`src/rtl/pokey_kbd_pkg.sv`:
```
// Shared types and constants for the POKEY keyboard scan/debounce engine.
package pokey_kbd_pkg;

    // Debounce FSM states.
    typedef enum logic [1:0] {
        IDLE     = 2'd0,
        CHECK    = 2'd1,
        HELD     = 2'd2,
        RELCHECK = 2'd3
    } kbd_state_e;

    // Debug view of the scanner: FSM state plus end-of-pass flag from the counter.
    typedef struct packed {
        kbd_state_e state;
        logic       pass_end;
    } kbd_dbg_t;

    // Default scan codes whose KR2 return carries shift, control and break.
    localparam logic [5:0] SHIFT_CODE_DEF = 6'h3D;
    localparam logic [5:0] CTRL_CODE_DEF  = 6'h3E;
    localparam logic [5:0] BREAK_CODE_DEF = 6'h3F;

    // KBCODE bit positions.
    localparam int KB_CTRL_BIT  = 7;
    localparam int KB_SHIFT_BIT = 6;

    // Assemble KBCODE from modifier shadows and the accepted scan code.
    function automatic logic [7:0] make_kbcode(input logic ctrl, input logic shift,
                                               input logic [5:0] code);
        logic [7:0] v;
        v = {2'b00, code};
        v[KB_CTRL_BIT]  = ctrl;
        v[KB_SHIFT_BIT] = shift;
        return v;
    endfunction

endpackage

```
`src/rtl/kbd_scan_counter.sv`:
```
// 6-bit scan line counter: advances on each scan step, wraps 63->0,
// synchronously cleared while scanning is halted.
module kbd_scan_counter (
    input  logic       clk,
    input  logic       resetn,
    input  logic       en,
    input  logic       clr,
    output logic [5:0] count,
    output logic       tc
);

    logic [5:0] count_q;
    logic [5:0] count_d;

    // Next count: clear wins over advance; 6-bit add wraps naturally.
    always_comb begin
        count_d = count_q;
        if (clr) begin
            count_d = 6'd0;
        end else if (en) begin
            count_d = count_q + 6'd1;
        end
    end

    // Count register.
    always_ff @(posedge clk or negedge resetn) begin
        if (!resetn) begin
            count_q <= 6'd0;
        end else begin
            count_q <= count_d;
        end
    end

    assign count = count_q;
    assign tc    = (count_q == 6'd63);

endmodule

```
`src/rtl/pokey_kbd_scanner.sv`:
```
// POKEY keyboard scanner: drives K, samples KR1/KR2, debounces presses and
// releases over whole scan passes, latches KBCODE and pulses key/break IRQs.
// Handshake: no valid/ready; a scan step is one enn & keybClk & scanEn cycle,
// and all sampling on a step uses K before it advances.
module pokey_kbd_scanner
    import pokey_kbd_pkg::*;
#(
    parameter logic [5:0] SHIFT_CODE = SHIFT_CODE_DEF,
    parameter logic [5:0] CTRL_CODE  = CTRL_CODE_DEF,
    parameter logic [5:0] BREAK_CODE = BREAK_CODE_DEF
) (
    input  logic       clk,
    input  logic       resetn,
    input  logic       enn,
    input  logic       keybClk,
    input  logic       scanEn,
    input  logic       debounceEn,
    input  logic       kr1_n,
    input  logic       kr2_n,
    output logic [5:0] k,
    output logic [7:0] kbcode,
    output logic       keyDown,
    output logic       shiftDown,
    output logic       kbdIrq,
    output logic       breakIrq,
    output kbd_dbg_t   dbg
);

    logic       step;
    logic       halt;
    logic       hit;
    logic       at_cmp;
    logic       accept;
    logic       pass_end;

    kbd_state_e state_q, state_d;
    logic [5:0] cmp_q, cmp_d;
    logic [7:0] kbcode_q, kbcode_d;
    logic       key_down_q, key_down_d;
    logic       shift_down_q, shift_down_d;
    logic       shift_shadow_q, shift_shadow_d;
    logic       ctrl_shadow_q, ctrl_shadow_d;
    logic       brk_seen_q, brk_seen_d;
    logic       kbd_irq_q, kbd_irq_d;
    logic       break_irq_q, break_irq_d;

    assign step   = enn & keybClk & scanEn;
    assign halt   = enn & ~scanEn;
    assign hit    = ~kr1_n;
    assign at_cmp = (k == cmp_q);

    kbd_scan_counter u_cnt (
        .clk    (clk),
        .resetn (resetn),
        .en     (step),
        .clr    (halt),
        .count  (k),
        .tc     (pass_end)
    );

    // Next-state: modifier sampling, break edge detect and debounce FSM.
    always_comb begin
        state_d        = state_q;
        cmp_d          = cmp_q;
        kbcode_d       = kbcode_q;
        key_down_d     = key_down_q;
        shift_down_d   = shift_down_q;
        shift_shadow_d = shift_shadow_q;
        ctrl_shadow_d  = ctrl_shadow_q;
        brk_seen_d     = brk_seen_q;
        kbd_irq_d      = 1'b0;
        break_irq_d    = 1'b0;
        accept         = 1'b0;

        if (halt) begin
            state_d    = IDLE;
            key_down_d = 1'b0;
        end else if (step) begin
            if (k == SHIFT_CODE) begin
                shift_shadow_d = ~kr2_n;
                shift_down_d   = ~kr2_n;
            end
            if (k == CTRL_CODE) begin
                ctrl_shadow_d = ~kr2_n;
            end
            if (k == BREAK_CODE) begin
                brk_seen_d  = ~kr2_n;
                break_irq_d = ~kr2_n & ~brk_seen_q;
            end

            case (state_q)
                IDLE: begin
                    if (hit) begin
                        cmp_d = k;
                        if (debounceEn) state_d = CHECK;
                        else            accept  = 1'b1;
                    end
                end
                CHECK: begin
                    if (at_cmp) begin
                        if (hit) accept  = 1'b1;
                        else     state_d = IDLE;
                    end
                end
                HELD: begin
                    if (at_cmp && !hit) begin
                        if (debounceEn) begin
                            state_d = RELCHECK;
                        end else begin
                            key_down_d = 1'b0;
                            state_d    = IDLE;
                        end
                    end
                end
                RELCHECK: begin
                    if (at_cmp) begin
                        if (hit) begin
                            state_d = HELD;
                        end else begin
                            key_down_d = 1'b0;
                            state_d    = IDLE;
                        end
                    end
                end
                default: state_d = IDLE;
            endcase

            // Acceptance uses the modifier shadows from before this step.
            if (accept) begin
                kbcode_d   = make_kbcode(ctrl_shadow_q, shift_shadow_q, k);
                key_down_d = 1'b1;
                kbd_irq_d  = 1'b1;
                state_d    = HELD;
            end
        end
    end

    // State registers; IRQ flops load every cycle so pulses last one clk.
    always_ff @(posedge clk or negedge resetn) begin
        if (!resetn) begin
            state_q        <= IDLE;
            cmp_q          <= 6'd0;
            kbcode_q       <= 8'h00;
            key_down_q     <= 1'b0;
            shift_down_q   <= 1'b0;
            shift_shadow_q <= 1'b0;
            ctrl_shadow_q  <= 1'b0;
            brk_seen_q     <= 1'b0;
            kbd_irq_q      <= 1'b0;
            break_irq_q    <= 1'b0;
        end else begin
            state_q        <= state_d;
            cmp_q          <= cmp_d;
            kbcode_q       <= kbcode_d;
            key_down_q     <= key_down_d;
            shift_down_q   <= shift_down_d;
            shift_shadow_q <= shift_shadow_d;
            ctrl_shadow_q  <= ctrl_shadow_d;
            brk_seen_q     <= brk_seen_d;
            kbd_irq_q      <= kbd_irq_d;
            break_irq_q    <= break_irq_d;
        end
    end

    assign kbcode       = kbcode_q;
    assign keyDown      = key_down_q;
    assign shiftDown    = shift_down_q;
    assign kbdIrq       = kbd_irq_q;
    assign breakIrq     = break_irq_q;
    assign dbg.state    = state_q;
    assign dbg.pass_end = pass_end;

endmodule

```
`config.mk`:
```
export PLATFORM = ihp-sg13g2
export DESIGN_NAME = pokey_kbd_scanner
export DESIGN_NICKNAME = d
export VERILOG_FILES = /design/src/rtl/pokey_kbd_pkg.sv /design/src/rtl/kbd_scan_counter.sv /design/src/rtl/pokey_kbd_scanner.sv
export SDC_FILE = /design/constraint.sdc
export NUM_CORES = 1
export LEC_CHECK = 0
export ABC_CLOCK_PERIOD_IN_PS = 1200
export BUFFER_PORTS_ARGS = -buffer_cell sg13g2_buf_1
export CAP_MARGIN = 20
export CORE_MARGIN = 24
export CORE_UTILIZATION = 49
export DETAILED_ROUTE_END_ITERATION = 8
export GPL_TIMING_DRIVEN = 0
export HOLD_SLACK_MARGIN = 0.06
export PLACE_DENSITY = 0.84
export SETUP_SLACK_MARGIN = 0.2
export SLEW_MARGIN = 25
export SYNTH_ARGS = -nofsm -noshare
export SYNTH_HDL_FRONTEND = slang
export SYNTH_SLANG_ARGS = --single-unit
export TNS_END_PERCENT = 100
```
`constraint.sdc`:
```
create_clock -name clk -period 1.2 [get_ports clk]
set_clock_uncertainty 0.05 [all_clocks]
set_input_delay 0.12 -clock clk [delete_from_list [all_inputs] [get_ports clk]]
set_output_delay 0.12 -clock clk [all_outputs]
set_load 0.03 [all_outputs]
```
==> results of run 1 <==
==> worst register-to-register path, stage delays in order (launching register included) <==
cell	delay, ns
dfrbpq_2	0.24
xor2_1	0.12
nor2_1	0.17
nand3_1	0.13
a21o_1	0.16
buf_8	0.09
buf_16	0.08
inv_8	0.02
mux2_1	0.14
==> metal layers <==
layer	share of wire	track usage
Metal5	0	0
Metal4	0.030	0.00100
Metal2	0.58	0.144
Metal3	0.39	0.0735
==> path summary, 6_finish.rpt <==
check | slack, ns | from | cells past startpoint | end
setup / recovery | -0.11 | u_cnt.count[4] | 8 | kbcode[7]
hold reg to reg | 0.25 | brk_seen_q | 1 | breakIrq
min in group asynchronous | 0.28 | resetn | 2 | u_cnt.count[5]
max in group asynchronous | 0.50 | resetn | 3 | cmp_q[5]
setup reg to reg | -0.11 | u_cnt.count[4] | 8 | kbcode[7]
hold / removal | 0.14 | debounceEn | 4 | state_q[0]
==> cell families after synthesis <==
family          after synthesis  share of synthesized area
flops                        28                      0.549
xor+xnor                      6                     0.0348
compound gates               25                      0.104
buf+inv                      15                     0.0399
mux                          15                      0.110
simple gates                 45                      0.162
==> cells in the final DEF (no fill, tap or decap), types with 2 or more instances in the layout <==
| master | count |
|---|---|
| a21o_1 | 6 |
| a21oi_1 | 4 |
| a221oi_1 | 2 |
| and2_1 | 2 |
| buf_1 | 41 |
| buf_16 | 2 |
| buf_2 | 7 |
| buf_4 | 7 |
| buf_8 | 6 |
| dfrbpq_1 | 21 |
| dfrbpq_2 | 7 |
| inv_1 | 9 |
| mux2_1 | 13 |
| mux2_2 | 2 |
| nand2_1 | 8 |
| nand2b_1 | 3 |
| nand3_1 | 5 |
| nand4_1 | 4 |
| nor2_1 | 6 |
| nor2_2 | 3 |
| nor3_2 | 2 |
| nor4_1 | 3 |
| o21ai_1 | 11 |
| or2_1 | 2 |
| xor2_1 | 6 |
==> what timing repair did <==
action,CTS,global route
gates resized for setup,17,23
pin swaps,8,9
hold endpoints to repair,1,0
endpoints found under the setup margin,26,28
setup buffers,10,5
hold buffers,1,0
==> layout make-up <==
type | count | area (sq um) | share of cell area
plain buffers | 5 | 65.3 | 0.0202
clock buffers | 7 | 87.1 | 0.0270
inverters | 10 | 67.1 | 0.0208
multi-input cells | 91 | 1070 | 0.331
flip-flops and latches | 28 | 1380 | 0.428
repair buffers | 52 | 559 | 0.173
==> flip-flops by register name, indices dropped and copies added (netlist names) <==
register,cells
breakIrq,1
kbdIrq,1
kbcode,8
shift_shadow_q,1
keyDown,1
cmp_q,6
state_q,2
brk_seen_q,1
u_cnt.count,6
ctrl_shadow_q,1
==> power groups by stage <==
stage	Clock (mW)	Sequential, mW	Combinational (mW)
CTS	0.373	1.47	0.485
global route	0.411	1.47	0.556
finish	0.370	1.47	0.512
global placement	0	1.50	0.384
detailed placement	0	1.49	0.436
floorplan	0	1.56	0.215
==> stage by stage <==
| step | setup slack, ns | area, sq um | util |
|---|---|---|---|
| floorplan | -0.0150 | 2530 | - |
| finish | -0.109 | 3230 | 0.669 |
| detailed placement | -0.414 | 2790 | 0.577 |
| global route | -0.193 | 3230 | 0.669 |
| CTS | -0.109 | 3060 | 0.634 |
| global placement | -0.108 | 2720 | 0.563 |
==> impl_metrics.json, run 1 <==
{
  "result_of_the_run": "finished, violations left",
  "failed_checks": "setup timing",
  "setup_total_negative_slack_ns": -0.874,
  "whs_ns": 0.144,
  "critical_path.n_buffers_inverters": 3,
  "fanout_violations": 0,
  "dr_total_vias": 1212,
  "final_layout_size_suffix_gt1_frac": 0.218,
  "place.port_buffers": 27,
  "slew_viol_final": 0,
  "wl_metal4_um": 167,
  "antenna_found_initial": 0,
  "n_antenna_cell": 0,
  "power_mw": 2.35,
  "clkPwrFrac": 0.157,
  "yosys.area.top_type": "dfrbpq_1",
  "max_stage_delay_ns": 0.24,
  "worst_slew_pin_slew_ns": 0.251,
  "yosys-top-cells-count": "dfrbpq_1, mux2_1, o21ai_1, inv_1",
  "numPlacedInstances": 170,
  "path_delay_family": "simple AND/OR/NAND/NOR gates",
  "synth_cells": 134,
  "layout_min_cycle_time_ns": 1.31,
  "crit_start_category": "flip-flop",
  "grt_start_max_net_pins": 9,
  "synth_fp_nets": 142,
  "worst_slew_margin_rel": 0.900,
  "crit_path_top_delay_cell": "dfrbpq_2",
  "yosys-top-cells-area": "dfrbpq_1, mux2_1, o21ai_1",
  "overall_die_width_um": 119,
  "tap-cell-count": 0,
  "intPower_mw": 1.80,
  "vdd_drop_max_mv": 2.99,
  "wl_metal2_um": 3210,
  "root_buffer": "buf_4",
  "switching_part_of_the_total_power": 0.233,
  "flow.area_growth_from_synthesis_pct": 29.2,
  "netlist.area_leader.share": 0.549,
  "initial_utilization": 0.517,
  "first_global_vias": 1186,
  "power.static_leakage_nw": 127,
  "total_power_divided_by_cell_area_mw_per_mm2": 727,
  "power_frac_comb": 0.218,
  "detail_route.wirelength_um": 5520,
  "design.die.area_sq_mm": 0.0143,
  "drcViolationCount": 0,
  "net-switching-power_mw": 0.548,
  "cp.arrival_ns": 1.34,
  "detailedRoute.firstPassIterationCount": 4,
  "syn_area_per_cell_sq_um": 18.7,
  "ys.flop_type": "dfrbpq_1",
  "place.detailed.hpwl_um": 3880,
  "max_cap_violation_count": 0,
  "rsz0062_at_grt": "true",
  "seq_power_share": 0.625,
  "worstSetupEndpointType": "flip-flop",
  "post-route-worst-setup-slack_ns": -0.109,
  "finalCritPeriodShare": 1.09,
  "path_class": "reg -> reg",
  "yosys_warnings": 1,
  "clock_path_buffers": 2,
  "crit_path_cell_trace": "xor2_1, nor2_1, nand3_1, a21o_1, buf_8, buf_16, inv_8, mux2_1",
  "grt_usage": 0.0524,
  "timing.critical_path.fanout_max": 8,
  "register_clock_pin_slew_on_the_reported_worst_setup_and_hold_paths_ns": 0.05,
  "row_count": 18,
  "yosysMostFrequentCell": "dfrbpq_1",
  "cts-htree-levels": 2,
  "cts_inserted_buffers": 5,
  "io-pin-count": 29,
  "worstHoldPathType": "in -> reg",
  "nets": 201,
  "stdcell_count": 193,
  "die-height_um": 119,
  "finalHoldViolations": 0,
  "metal3_length_um": 2140,
  "grt_pass1_wl_um": 8130,
  "dr.first_iter.drc_count": 96,
  "grt.overflow.total": 0,
  "finalWeightedCongestion": 0.507,
  "core_sq_mm": 0.00483,
  "clock_tree_from_tritoncts": "done",
  "max_freq_mhz": 764,
  "post_synthesis_register_bit_count": 28,
  "insertion_delay_ns": 0.20,
  "setup_viol": 11,
  "wl_per_cell_um": 28.6,
  "required_ns": 1.24,
  "cts_num_sinks": 28,
  "post_synth_instance_area_sq_mm": 0.00250,
  "final_antenna_net_count": 0,
  "filler_cell_count": 214,
  "route.detailed.vias_per_inst": 6.28,
  "synth-seq-area-share": 0.549,
  "synth_cell_types": 25
}
Power figures use the tool's default switching activity.
==> run 2: changes to the inputs <==
--- a/config.mk
+++ b/config.mk
@@ -15,6 +15,7 @@
 export HOLD_SLACK_MARGIN = 0.06
 export PLACE_DENSITY = 0.84
 export SETUP_SLACK_MARGIN = 0.2
+export SKIP_CTS_REPAIR_TIMING = 1
 export SLEW_MARGIN = 25
 export SYNTH_ARGS = -nofsm -noshare
 export SYNTH_HDL_FRONTEND = slang
==> run 2 against run 1 <==
Compared with the run above: the flow still finishes with violations (setup timing); wire length rose by 0.40%; non-clock buffer count fell by 4; clock power barely moved; flip-flop and latch count did not move; largest cell class unchanged; highest routed layer unchanged; critical path type unchanged.
==> impl_metrics.json, run 2 (synthesized netlist as in run 1, its figures left out) <==
{
  "result_of_the_run": "finished, violations left",
  "failed_checks": "setup timing",
  "insertion_delay_ns": 0.20,
  "power_mw": 2.33,
  "most-common-layout-cells": "buf_1, dfrbpq_1, mux2_1",
  "cp.arrival_ns": 1.46,
  "place.port_buffers": 27,
  "critical_path.most_common_cell": "buf_8",
  "setup_viol": 16,
  "max_freq_mhz": 702,
  "route.detailed.vias_per_inst": 6.44,
  "max_reg_flops": 8,
  "rsz0062_at_grt": "true",
  "nets": 197,
  "first_global_vias": 1114,
  "die-height_um": 119,
  "intPower_mw": 1.79,
  "switching_part_of_the_total_power": 0.232,
  "required_ns": 1.24,
  "critical_path.n_buffers_inverters": 4,
  "clock_tree_from_tritoncts": "done",
  "io-pin-count": 29,
  "wl_metal4_um": 225,
  "finalHoldViolations": 0,
  "dr_total_vias": 1217,
  "final_layout_size_suffix_gt1_frac": 0.206,
  "seq_power_share": 0.632,
  "clock_path_buffers": 2,
  "wl_metal2_um": 3170,
  "metal3_length_um": 2140,
  "grt.overflow.total": 0,
  "register_clock_pin_slew_on_the_reported_worst_setup_and_hold_paths_ns": 0.05,
  "worst_slew_margin_rel": 0.906,
  "worstHoldPathType": "in -> reg",
  "top_signal_layer_used": "Metal4",
  "clkPwrFrac": 0.160,
  "overall_die_width_um": 119,
  "path_class": "reg -> reg",
  "filler_cell_count": 213,
  "max_stage_delay_ns": 0.24,
  "grt_usage": 0.0488,
  "cts_num_sinks": 28,
  "dr.first_iter.drc_count": 118,
  "slew_viol_final": 0,
  "leading_cell_type_in_the_layout_fill_and_taps_excluded": "buf_1",
  "root_buffer": "buf_4",
  "fanout_violations": 0,
  "crit_path_top_delay_cell": "nor4_2",
  "grt_pass1_wl_um": 7570,
  "finalWeightedCongestion": 0.507,
  "detailedRoute.firstPassIterationCount": 4,
  "row_count": 18,
  "grt_start_max_net_pins": 9,
  "max_cap_violation_count": 0,
  "detail_route.wirelength_um": 5540,
  "timing.critical_path.fanout_max": 8,
  "post-route-worst-setup-slack_ns": -0.224,
  "drcViolationCount": 0,
  "n_antenna_cell": 0,
  "worst_slew_pin_slew_ns": 0.236,
  "placed_area_sq_mm": 0.00279,
  "crit_path_cell_trace": "buf_8, xor2_1, nor4_2, nand3_1, a21o_1, buf_8, buf_16, inv_8, mux2_1",
  "total_power_divided_by_cell_area_mw_per_mm2": 728,
  "tap-cell-count": 0,
  "cts_inserted_buffers": 5,
  "core_sq_mm": 0.00483,
  "place.detailed.hpwl_um": 3880,
  "path_delay_family": "simple AND/OR/NAND/NOR gates",
  "net-switching-power_mw": 0.541,
  "cts-htree-levels": 2,
  "design.die.area_sq_mm": 0.0143,
  "vdd_drop_max_mv": 3.65,
  "antenna_found_initial": 0,
  "power.static_leakage_nw": 129,
  "wl_per_cell_um": 29.3,
  "layout_min_cycle_time_ns": 1.42,
  "power_frac_comb": 0.208,
  "crit_start_category": "flip-flop",
  "finalCritPeriodShare": 1.19,
  "flow.area_growth_from_synthesis_pct": 27.8,
  "initial_utilization": 0.517,
  "final_antenna_net_count": 0,
  "worstSetupEndpointType": "flip-flop",
  "stdcell_area_sq_mm": 0.00320
}
[run 2: changes by cell type in the layout (fill, tap and decap cells not counted)]
| cell | change |
|---|---|
| nor3_1 | +1 |
| nor4_2 | +1 |
| nor4_1 | -1 |
| buf_1 | -1 |
| buf_2 | -2 |
| buf_4 | -1 |
| nor3_2 | -1 |
[run 2: power by group through the flow]
stage                     clock [mW]  combinational (mW)  sequential [mW]
final                          0.371               0.485             1.47
after detailed placement           0               0.436             1.49
after global routing           0.407               0.529             1.48
after CTS                      0.373               0.439             1.47
after global placement             0               0.384             1.50
after floorplan                    0               0.215             1.56
[run 2: through the flow]
step           setup TNS [ns]  std cells  utilization  setup slack, ns  hold slack [ns]
3_5_place_dp            -3.90        170        0.577           -0.414            0.212
4_1_cts                 -4.04        177        0.595           -0.423          0.00272
6_report                -2.17        189        0.661           -0.224            0.145
2_1_floorplan         -0.0261        134            -          -0.0150            0.131
3_3_place_gp           -0.534        161        0.563           -0.108            0.201
5_1_grt                 -3.26        189        0.661           -0.293            0.147
[run 2: cell type report]
cell class / count / area (sq um) / share of cell area
flip-flops and latches: 28 / 1380 / 0.433
multi-input cells: 91 / 1070 / 0.336
repair buffers: 48 / 519 / 0.162
clock buffers: 7 / 87.1 / 0.0273
inverters: 10 / 67.1 / 0.0210
plain buffers: 5 / 65.3 / 0.0204
[run 2: path summary, 6_finish.rpt]
path	startpoint	endpoint	slack, ns	depth (start not counted)
max	u_cnt.count[2]	kbcode[7]	-0.22	9
min	debounceEn	state_q[0]	0.14	4
max reg2reg	u_cnt.count[2]	kbcode[7]	-0.22	9
min reg2reg	cmp_q[3]	cmp_q[3]	0.25	2
max in group asynchronous	resetn	state_q[0]	0.54	3
min in group asynchronous	resetn	u_cnt.count[5]	0.26	2
[run 2: worst reg2reg max path, stage delays in order, from the launching register on]
cell and delay [ns]:
dfrbpq_2 0.21, buf_8 0.08, xor2_1 0.10, nor4_2 0.24
nand3_1 0.15, a21o_1 0.16, buf_8 0.09, buf_16 0.08
inv_8 0.02, mux2_1 0.14
[run 2: layer usage]
| layer | global-route usage | vias up |
|---|---|---|
| Metal1 | - | 600 |
| Metal2 | 0.137 | 566 |
| Metal3 | 0.0666 | 51 |
| Metal4 | 0 | 0 |
| Metal5 | 0 | - |
==> run 3: changes to the inputs <==
--- a/config.mk
+++ b/config.mk
@@ -5,6 +5,7 @@
 export SDC_FILE = /design/constraint.sdc
 export NUM_CORES = 1
 export LEC_CHECK = 0
+export ABC_AREA = 1
 export ABC_CLOCK_PERIOD_IN_PS = 1200
 export BUFFER_PORTS_ARGS = -buffer_cell sg13g2_buf_1
 export CAP_MARGIN = 20
==> run 3 against run 2 <==
Compared with the run above: the run still ends with setup timing unresolved; maximum frequency rose by 15%; via count rose by 3.0%; non-clock buffer count rose by 5; combinational power rose by 33%; sequential share of layout area rose by 0.63 points; power rose by 11%; die area rose by 0.48%; sequential power rose by 6%; critical endpoint is now keyDown; largest power group unchanged; highest routed layer unchanged.
==> impl_metrics.json, run 3 <==
{
  "power_mw": 2.58,
  "finalWeightedCongestion": 0.496,
  "cts_inserted_buffers": 5,
  "post_synth_instance_area_sq_mm": 0.00252,
  "filler_cell_count": 255,
  "yosys-top-cells-area": "dfrbpq_1, nand2_1, o21ai_1",
  "worstHoldPathType": "in -> reg",
  "first_global_vias": 1237,
  "final_layout_size_suffix_gt1_frac": 0.199,
  "whs_ns": 0.172,
  "endpoint": "keyDown",
  "row_count": 18,
  "antenna_found_initial": 0,
  "drcViolationCount": 0,
  "post-route-worst-setup-slack_ns": -0.0376,
  "max_stage_delay_ns": 0.24,
  "cts_num_sinks": 28,
  "cp.arrival_ns": 1.27,
  "power.static_leakage_nw": 122,
  "worst_slew_pin_slew_ns": 0.227,
  "path_class": "reg -> reg",
  "grt_pass1_wl_um": 7290,
  "yosys_warnings": 1,
  "setup_total_negative_slack_ns": -0.290,
  "layout_min_cycle_time_ns": 1.24,
  "ys.flop_type": "dfrbpq_1",
  "timing.critical_path.fanout_max": 8,
  "wl_per_cell_um": 21.9,
  "die-height_um": 120,
  "worst_slew_margin_rel": 0.909,
  "pre_cts_ws_ns": -0.201,
  "result_of_the_run": "finished, violations left",
  "synth_cell_types": 21,
  "final_antenna_net_count": 0,
  "crit_path_cell_trace": "xor2_1, nor2_1, nand3_1, nand2_2, nand2_2, buf_8, buf_4, buf_8, nand2_1",
  "n_antenna_cell": 0,
  "insertion_delay_ns": 0.19,
  "metal3_length_um": 2200,
  "synth_fp_nets": 171,
  "dr_total_vias": 1254,
  "crit_path_top_delay_cell": "dfrbpq_2",
  "post_synthesis_register_bit_count": 28,
  "detailedRoute.firstPassIterationCount": 4,
  "crit_start_category": "flip-flop",
  "worstSetupEndpointType": "flip-flop",
  "regArea_sq_mm": 0.00139,
  "grt.overflow.total": 0,
  "placed_area_sq_mm": 0.00279,
  "grt_usage": 0.0465,
  "clock_path_buffers": 2,
  "syn_area_per_cell_sq_um": 15.5,
  "multiInputGateArea_sq_mm": 0.00105,
  "clock_tree_from_tritoncts": "done",
  "yosysMostFrequentCell": "nand2_1",
  "wl_metal2_um": 2650,
  "synth_cells": 163,
  "netlist.area_leader.share": 0.544,
  "root_buffer": "buf_4",
  "fanout_violations": 0,
  "yosys.area.top_type": "dfrbpq_1",
  "max_reg_flops": 8,
  "detail_route.wirelength_um": 4950,
  "max_cap_violation_count": 0,
  "tap-cell-count": 0,
  "slew_viol_final": 0,
  "cts-htree-levels": 2,
  "most-common-layout-cells": "buf_1, nand2_1, o21ai_1",
  "core_sq_mm": 0.00487,
  "regToRegEndpoint": "keyDown",
  "route.detailed.vias_per_inst": 5.55,
  "finalHoldViolations": 0,
  "wl_metal4_um": 102,
  "register_clock_pin_slew_on_the_reported_worst_setup_and_hold_paths_ns": 0.05,
  "finalCritPeriodShare": 1.03,
  "flow.area_growth_from_synthesis_pct": 25.6,
  "setup.worst_path.start": "u_cnt.count[0]",
  "required_ns": 1.23,
  "io-pin-count": 29,
  "grt_start_max_net_pins": 9,
  "initial_utilization": 0.518,
  "place.port_buffers": 28,
  "synth-seq-area-share": 0.544,
  "failed_checks": "setup timing",
  "timing.reg2reg.worst_path_depth": 9,
  "rsz0062_at_grt": "true",
  "nets": 233,
  "max_freq_mhz": 808,
  "leading_cell_type_in_the_layout_fill_and_taps_excluded": "buf_1",
  "stdcell_area_sq_mm": 0.00317,
  "design.die.area_sq_mm": 0.0143,
  "regToRegSetupSlack_ns": -0.04,
  "total_power_divided_by_cell_area_mw_per_mm2": 813,
  "yosys-top-cells-count": "nand2_1, dfrbpq_1, o21ai_1, inv_1, nor2_1",
  "vdd_drop_max_mv": 5.76,
  "crit-reg2reg-launch": "u_cnt.count[0]",
  "setup_viol": 10,
  "overall_die_width_um": 120,
  "dr.first_iter.drc_count": 69,
  "place.detailed.hpwl_um": 3580
}
run 3: worst min-delay path by stage:
stage                                 to  slack [ns]  depth (start not counted)  startpoint
after floorplan                 breakIrq        0.13                          1       kr2_n
after global placement          breakIrq        0.19                          1  brk_seen_q
after detailed placement        breakIrq        0.19                          1  brk_seen_q
after CTS                       breakIrq        0.04                          2       kr2_n
after global routing      u_cnt.count[5]        0.18                          3      scanEn
final                     u_cnt.count[5]        0.17                          3      scanEn
run 3: worst max-delay path: cells and delay by family (launching register included):
| kind | cells | cell delay [ns] |
|---|---|---|
| buf+inv | 3 | 0.26 |
| simple gates | 5 | 0.47 |
| xor+xnor | 1 | 0.12 |
| flops | 1 | 0.24 |
run 3: kinds of logic (layout without fill, tap and decap cells):
group	count (synthesis)	in the layout	share of synthesized area
AO/OA/AOI/OAI	24	24	0.0886
XOR/XNOR	7	7	0.0403
buffers and inverters	21	84	0.0540
flip-flops	28	28	0.544
multiplexers	2	2	0.0158
AND/OR/NAND/NOR	81	81	0.257
run 3: area by class of cell:
cell class | count | share of cell area
Sequential cell | 28 | 0.440
Multi-Input combinational cell | 114 | 0.331
Timing Repair Buffer | 55 | 0.153
Inverter | 18 | 0.0344
Clock buffer | 8 | 0.0298
Buffer | 3 | 0.0120
run 3: power breakdown:
part	switching, mW	total, mW	internal (mW)
Combinational	0.412	0.647	0.235
Clock	0.187	0.369	0.182
Sequential	0.0820	1.56	1.48
Total	0.681	2.58	1.89
run 3: stage by stage:
stage,utilization,cells
after global routing,0.651,226
after floorplan,-,163
after CTS,0.592,206
final,0.651,226
after detailed placement,0.573,198
after global placement,0.562,191
run 3: layer usage:
metal | global-route usage | vias to the layer above | part of all wire
Metal4 | 0 | 0 | 0.021
Metal3 | 0.0775 | 20 | 0.44
Metal1 | - | 667 | -
Metal2 | 0.112 | 567 | 0.53
Metal5 | 0 | - | 0
